### src/rtl/pchk_pkg.sv
// Shared types for the pipeline checkpoint monitor: FSM states, slot record, default widths.
package pchk_pkg;

  localparam int DEF_NUM_CHECKS = 8;
  localparam int DEF_DATA_W     = 32;
  localparam int DEF_CYCLE_W    = 32;
  localparam int DEF_REG_IDX_W  = 5;

  typedef enum logic [2:0] {
    ST_IDLE,
    ST_COUNT,
    ST_SNAP,
    ST_CHECK,
    ST_DONE
  } pchk_state_e;

  typedef struct packed {
    logic                      valid;
    logic [DEF_REG_IDX_W-1:0]  idx;
    logic [DEF_DATA_W-1:0]     expected;
  } pchk_slot_t;

endpackage

### src/rtl/pchk_slot_table.sv
// Expected-value slot table: synchronous write, synchronous clear on reset, combinational read.
module pchk_slot_table
  import pchk_pkg::*;
#(
  parameter int  NUM_CHECKS = DEF_NUM_CHECKS,
  parameter int  SLOT_W     = (NUM_CHECKS > 1) ? $clog2(NUM_CHECKS) : 1,
  parameter type slot_t     = pchk_slot_t
) (
  input  logic              clk,
  input  logic              rst_n,
  input  logic              we,
  input  logic [SLOT_W-1:0] wr_slot,
  input  slot_t             wr_data,
  input  logic [SLOT_W-1:0] rd_slot,
  output slot_t             rd_data
);

  localparam logic [SLOT_W:0] NUM_L = (SLOT_W+1)'(NUM_CHECKS);

  slot_t table_q [NUM_CHECKS];
  slot_t table_d [NUM_CHECKS];

  always_comb begin
    table_d = table_q;
    if (we && ({1'b0, wr_slot} < NUM_L)) table_d[wr_slot] = wr_data;
  end

  always_ff @(posedge clk) begin
    if (!rst_n) begin
      for (int i = 0; i < NUM_CHECKS; i++) table_q[i] <= '0;
    end else begin
      table_q <= table_d;
    end
  end

  always_comb begin
    rd_data = '0;
    if ({1'b0, rd_slot} < NUM_L) rd_data = table_q[rd_slot];
  end

endmodule

### src/rtl/pipeline_checkpoint_monitor.sv
// Run-to-checkpoint monitor: count, freeze, snapshot PC/ALU, walk the expected-value table.
// Optional PCHK_MISMATCH_MASK_EN adds a per-slot mismatch_mask output.
module pipeline_checkpoint_monitor
  import pchk_pkg::*;
#(
  parameter int NUM_CHECKS = DEF_NUM_CHECKS,
  parameter int DATA_W     = DEF_DATA_W,
  parameter int CYCLE_W    = DEF_CYCLE_W,
  parameter int REG_IDX_W  = DEF_REG_IDX_W,
  parameter int SLOT_W     = (NUM_CHECKS > 1) ? $clog2(NUM_CHECKS) : 1
) (
  input  logic                 clk,
  input  logic                 rst_n,
  input  logic                 cfg_we,
  input  logic [SLOT_W-1:0]    cfg_slot,
  input  logic                 cfg_valid,
  input  logic [REG_IDX_W-1:0] cfg_idx,
  input  logic [DATA_W-1:0]    cfg_expected,
  input  logic                 start,
  input  logic [CYCLE_W-1:0]   target_cycle,
  input  logic [DATA_W-1:0]    pc_in,
  input  logic [DATA_W-1:0]    alu_out_in,
  output logic [REG_IDX_W-1:0] dbg_rd_idx,
  input  logic [DATA_W-1:0]    dbg_rd_data,
  output logic                 freeze,
  output logic                 busy,
  output logic                 done,
  output logic                 pass,
  output logic [SLOT_W:0]      fail_count,
  output logic [SLOT_W-1:0]    first_fail_slot,
  output logic [DATA_W-1:0]    first_fail_value,
  output logic [DATA_W-1:0]    snap_pc,
  output logic [DATA_W-1:0]    snap_alu,
  output logic [CYCLE_W-1:0]   cycle_count
`ifdef PCHK_MISMATCH_MASK_EN
  ,
  output logic [NUM_CHECKS-1:0] mismatch_mask
`endif
);

  localparam logic [SLOT_W-1:0] LAST_SLOT = SLOT_W'(NUM_CHECKS - 1);

  typedef struct packed {
    logic                 valid;
    logic [REG_IDX_W-1:0] idx;
    logic [DATA_W-1:0]    expected;
  } slot_t;

  pchk_state_e          state_q, state_d;
  logic [CYCLE_W-1:0]   cycle_q, cycle_d;
  logic [CYCLE_W-1:0]   target_q, target_d;
  logic [SLOT_W-1:0]    ptr_q, ptr_d;
  logic [SLOT_W:0]      fail_cnt_q, fail_cnt_d;
  logic [SLOT_W-1:0]    first_slot_q, first_slot_d;
  logic [DATA_W-1:0]    first_val_q, first_val_d;
  logic [DATA_W-1:0]    snap_pc_q, snap_pc_d;
  logic [DATA_W-1:0]    snap_alu_q, snap_alu_d;
  logic                 freeze_q, freeze_d;
  logic                 busy_q, busy_d;
  logic                 done_q, done_d;
  logic                 pass_q, pass_d;
`ifdef PCHK_MISMATCH_MASK_EN
  logic [NUM_CHECKS-1:0] mask_q, mask_d;
`endif

  slot_t wr_slot_data;
  slot_t rd_slot;
  logic  table_we;
  logic  running;
  logic  slot_mismatch;

  assign running       = (state_q == ST_COUNT) || (state_q == ST_SNAP) || (state_q == ST_CHECK);
  assign table_we      = cfg_we && !running;
  assign wr_slot_data  = '{valid: cfg_valid, idx: cfg_idx, expected: cfg_expected};
  assign slot_mismatch = rd_slot.valid && (dbg_rd_data != rd_slot.expected);
  assign dbg_rd_idx    = (state_q == ST_CHECK) ? rd_slot.idx : '0;

  pchk_slot_table #(
    .NUM_CHECKS (NUM_CHECKS),
    .SLOT_W     (SLOT_W),
    .slot_t     (slot_t)
  ) u_slot_table (
    .clk     (clk),
    .rst_n   (rst_n),
    .we      (table_we),
    .wr_slot (cfg_slot),
    .wr_data (wr_slot_data),
    .rd_slot (ptr_q),
    .rd_data (rd_slot)
  );

  always_comb begin
    state_d      = state_q;
    cycle_d      = cycle_q;
    target_d     = target_q;
    ptr_d        = ptr_q;
    fail_cnt_d   = fail_cnt_q;
    first_slot_d = first_slot_q;
    first_val_d  = first_val_q;
    snap_pc_d    = snap_pc_q;
    snap_alu_d   = snap_alu_q;
    pass_d       = pass_q;
`ifdef PCHK_MISMATCH_MASK_EN
    mask_d       = mask_q;
`endif
    unique case (state_q)
      ST_IDLE, ST_DONE: begin
        if (start) begin
          state_d      = ST_COUNT;
          cycle_d      = CYCLE_W'(1);
          target_d     = (target_cycle == '0) ? CYCLE_W'(1) : target_cycle;
          fail_cnt_d   = '0;
          first_slot_d = '0;
          first_val_d  = '0;
          pass_d       = 1'b0;
`ifdef PCHK_MISMATCH_MASK_EN
          mask_d       = '0;
`endif
        end
      end
      ST_COUNT: begin
        // Counter holds at the target, so it can never wrap even for an all-ones target.
        if (cycle_q == target_q) state_d = ST_SNAP;
        else                     cycle_d = cycle_q + 1'b1;
      end
      ST_SNAP: begin
        snap_pc_d  = pc_in;
        snap_alu_d = alu_out_in;
        ptr_d      = '0;
        state_d    = ST_CHECK;
      end
      ST_CHECK: begin
        if (slot_mismatch) begin
          fail_cnt_d = fail_cnt_q + 1'b1;
          if (fail_cnt_q == '0) begin
            first_slot_d = ptr_q;
            first_val_d  = dbg_rd_data;
          end
`ifdef PCHK_MISMATCH_MASK_EN
          mask_d[ptr_q] = 1'b1;
`endif
        end
        if (ptr_q == LAST_SLOT) begin
          state_d = ST_DONE;
          pass_d  = (fail_cnt_d == '0);
        end else begin
          ptr_d = ptr_q + 1'b1;
        end
      end
      default: state_d = ST_IDLE;
    endcase
    busy_d   = (state_d == ST_COUNT) || (state_d == ST_SNAP) || (state_d == ST_CHECK);
    freeze_d = (state_d == ST_SNAP) || (state_d == ST_CHECK) || (state_d == ST_DONE);
    done_d   = (state_d == ST_DONE);
  end

  always_ff @(posedge clk) begin
    if (!rst_n) begin
      state_q      <= ST_IDLE;
      cycle_q      <= '0;
      target_q     <= '0;
      ptr_q        <= '0;
      fail_cnt_q   <= '0;
      first_slot_q <= '0;
      first_val_q  <= '0;
      snap_pc_q    <= '0;
      snap_alu_q   <= '0;
      freeze_q     <= 1'b0;
      busy_q       <= 1'b0;
      done_q       <= 1'b0;
      pass_q       <= 1'b0;
`ifdef PCHK_MISMATCH_MASK_EN
      mask_q       <= '0;
`endif
    end else begin
      state_q      <= state_d;
      cycle_q      <= cycle_d;
      target_q     <= target_d;
      ptr_q        <= ptr_d;
      fail_cnt_q   <= fail_cnt_d;
      first_slot_q <= first_slot_d;
      first_val_q  <= first_val_d;
      snap_pc_q    <= snap_pc_d;
      snap_alu_q   <= snap_alu_d;
      freeze_q     <= freeze_d;
      busy_q       <= busy_d;
      done_q       <= done_d;
      pass_q       <= pass_d;
`ifdef PCHK_MISMATCH_MASK_EN
      mask_q       <= mask_d;
`endif
    end
  end

  assign freeze           = freeze_q;
  assign busy             = busy_q;
  assign done             = done_q;
  assign pass             = pass_q;
  assign fail_count       = fail_cnt_q;
  assign first_fail_slot  = first_slot_q;
  assign first_fail_value = first_val_q;
  assign snap_pc          = snap_pc_q;
  assign snap_alu         = snap_alu_q;
  assign cycle_count      = cycle_q;
`ifdef PCHK_MISMATCH_MASK_EN
  assign mismatch_mask    = mask_q;
`endif

endmodule

### config.mk
export PLATFORM = ihp-sg13g2
export DESIGN_NAME = pipeline_checkpoint_monitor
export DESIGN_NICKNAME = d
export VERILOG_FILES = /design/src/rtl/pchk_pkg.sv /design/src/rtl/pchk_slot_table.sv /design/src/rtl/pipeline_checkpoint_monitor.sv
export SDC_FILE = /design/constraint.sdc
export NUM_CORES = 1
export LEC_CHECK = 0
export BUFFER_PORTS_ARGS = -buffer_cell sg13g2_buf_2
export CAP_MARGIN = 20
export CORE_MARGIN = 20
export CORE_UTILIZATION = 40
export DETAILED_ROUTE_END_ITERATION = 6
export SLEW_MARGIN = 20
export SYNTH_ARGS = -nofsm -noshare
export SYNTH_HDL_FRONTEND = slang
export SYNTH_SLANG_ARGS = --single-unit
### constraint.sdc
create_clock -name clk -period 3.15 [get_ports clk]
set_clock_uncertainty 0.1 [all_clocks]
set_input_delay 0.63 -clock clk [delete_from_list [all_inputs] [get_ports clk]]
set_output_delay 0.63 -clock clk [all_outputs]
set_load 0.03 [all_outputs]
==> impl_metrics.tcl <==
set metrics [dict create \
    status "finished with violations" \
    violations "max-fanout violations" \
    vias_per_cell 5.64 \
    fmax_ghz 0.337 \
    slew_headroom_pct 74.8 \
    clock_sinks 480 \
    start_util_pct 40.4 \
    ys_seq_area_share_pct 52.2 \
    rr_worst_depth 13 \
    swShare_pct 15.9 \
    ios 317 \
    clockBufferDepth 3 \
    worstSetupStartpointType "flip-flop" \
    track_usage_pct 8.97 \
    numCtsBuffers 77 \
    grt_pass1_vias 19952 \
    drcViolationCount 0 \
    syn-cell-area_sq_um 45000 \
    worstMarginPinSlew_ns 0.631 \
    r2r_slack_ns 0.18 \
    fp.dieArea_sq_um 141000 \
    nWellTaps 0 \
    synthCells 2489 \
    vias 19038 \
    rows 88 \
    switching_power_mw 2.34 \
    maxCapViolations 0 \
    die_h_microns 375 \
    holdPathStages 2 \
    p_int_mw 12.4 \
    numPortBuffers 316 \
    slew_violations 0 \
    finalHoldViolCount 0 \
    holdCritStartpoint "u_slot_table.table_q[67]" \
    busiest_layer "Metal2" \
    syn_area_per_cell_sq_um 18.1 \
    cts_resized 0 \
    ctsHoldBuffers 0 \
    wl_per_cell_microns 29.2 \
    grtUsagemetal3_pct 16.3 \
    globalplace.congestion 0.622 \
    grt_pass1_wl_microns 147000 \
    startpoint "ptr_q[2]" \
    critical_path_class "reg -> reg" \
    final-instance-count-excl-fill 3376 \
    dp_cells 3295 \
    ys_types 36 \
    drt_iter0_drc 792 \
    critical_path_arrival_ns 3.09 \
    p_comb_share_pct 4.4 \
    clock_latency_ns 0.34 \
    layout_common_cells "dfrbpq_1, tiehi, nand2_1" \
    power.density_nw_per_um2 270 \
    synth-seq-cells 480 \
    dr.pass1.iters 4 \
    clk_pin_slew_ns 0.02 \
    cp.required_ns 3.27 \
    clkPwrFrac_pct 38.2 \
    ys_top_cells_by_area "dfrbpq_1, a21oi_1, nand2_1" \
    critPathMaxFanout 8 \
    worstReg2RegEnd "first_fail_value[3]" \
    die_x_microns 375 \
    cts_root_buf "buf_16" \
    drv_fanout 1 \
    synth_warnings 1 \
    grt_max_degree 17 \
    hpwlAfterDp_microns 77900 \
    drive_above_1_share_pct 12.7 \
    core_area_sq_um 111000 \
    yosys.area.top_type_share_pct 52.2 \
    final_nets 3547 \
    r2r_start "ptr_q[2]" \
    hold_class "reg -> reg" \
    cts_tree "built" \
    tns_ns 0 \
    yosysTopAreaCell "dfrbpq_1" \
    yosys_most_used_dff "dfrbpq_1" \
    htreeDepth 4 \
    min_to "u_slot_table.table_q[67]" \
    pwr-share-seq_pct 57.4 \
    antenna_found_initial 0 \
    n_antenna_cell 0 \
    antenna_left 0 \
    grt_use_metal4_pct 0.0297 \
    use_metal2_pct 19.8 \
    report.final.setup_viol 0 \
    min_period_ns 2.97 \
    areaGrowthSynthToFinish_pct 21.1 \
    post-route-period-util_pct 94.3 \
    drt_wl_total_microns 98400 \
    leakage_nw 3840 \
    vdd_drop_max_mv 9.40 \
    cts_setup_buffers 0 \
    rsz0062_at_grt "false" \
    end_kind "flip-flop" \
    gr-total-overflow 0 \
]
[layout make-up]
type	count	area [sq um]
repair buffers	595	4990
tie cells	480	3480
clock buffers	81	3670
multi-input cells	1727	18800
flip-flops and latches	480	23500
inverters	13	70.8
fillers	6341	56900
[power groups by stage]
stage	combinational (mW)	sequential, mW	clock [mW]
floorplan	0.423	8.50	0
global placement	0.631	8.51	0
detailed placement	0.637	8.51	0
CTS	0.639	8.44	5.68
global route	0.718	8.45	5.91
finish	0.646	8.44	5.63
[metal layers]
layer   vias up  routed length, microns
Metal1    10064                       -
Metal2     8777                   47900
Metal5        -                      12
Metal4        2                    1180
Metal3      195                   49300
[sequential cells by signal (all words and copies together) (netlist names)]
name	flops
first_fail_slot	3
target_q	32
snap_pc	32
ptr_q	3
fail_count	4
u_slot_table.table_q	304
busy	1
freeze	1
cycle_count	32
pass	1
first_fail_value	32
snap_alu	32
state_q	3
[per-stage QoR]
stage	hold slack, ns	area [sq um]	total power [mW]	setup slack [ns]	util (%)
final	0.200	54500	14.7	0.180	48.9
after global routing	0.215	54500	15.1	0.0928	48.9
after CTS	0.202	54500	14.8	0.219	48.9
after detailed placement	0.195	50800	9.15	0.210	45.6
after global placement	0.192	50800	9.14	0.216	45.6
after floorplan	0.182	48500	8.92	1.16	-
[cells in the mapped netlist (all sizes together) (3+ instances only)]
cell type	count
a21oi	387
xnor2	69
dfrbpq	480
nor4	20
and2	82
nand2b	296
nand2	418
a21o	3
inv	13
mux4	60
nor2b	8
and4	4
a22oi	3
o21ai	49
mux2	155
buf	268
xor2	17
nand4	27
nor3	16
and3	42
nand3	15
nor2	50
[critical path: stages (launching register included)]
cell and delay [ns]:
dfrbpq_1 0.33, buf_2 0.17, buf_2 0.22, mux4_1 0.29, mux2_1 0.13, xnor2_1 0.19, nand4_1 0.14, nor4_1 0.32
buf_1 0.15, a22oi_1 0.20, a21oi_2 0.13, buf_4 0.15, buf_2 0.16, mux2_1 0.18
[logic make-up (layout without fill, tap and decap cells)]
logic type / Yosys count / after routing / share of synthesized area (%)
AO/OA/AOI/OAI: 444 / 444 / 9.06
XOR/XNOR: 86 / 86 / 2.77
buffers and inverters: 281 / 689 / 6.01
flip-flops: 480 / 480 / 52.2
multiplexers: 215 / 215 / 11.3
other: 1 / 480 / 0.0161
AND/OR/NAND/NOR: 982 / 982 / 18.6
[worst max-delay path by stage]
stage                           end  depth (start not counted)
2_1_floorplan         dbg_rd_idx[2]                          8
3_3_place_gp    first_fail_value[1]                         13
3_5_place_dp   first_fail_value[15]                         13
4_1_cts         first_fail_value[4]                         13
5_1_grt        first_fail_value[31]                         13
6_report        first_fail_value[3]                         13
Note: power is estimated with default switching activity, not from simulation.
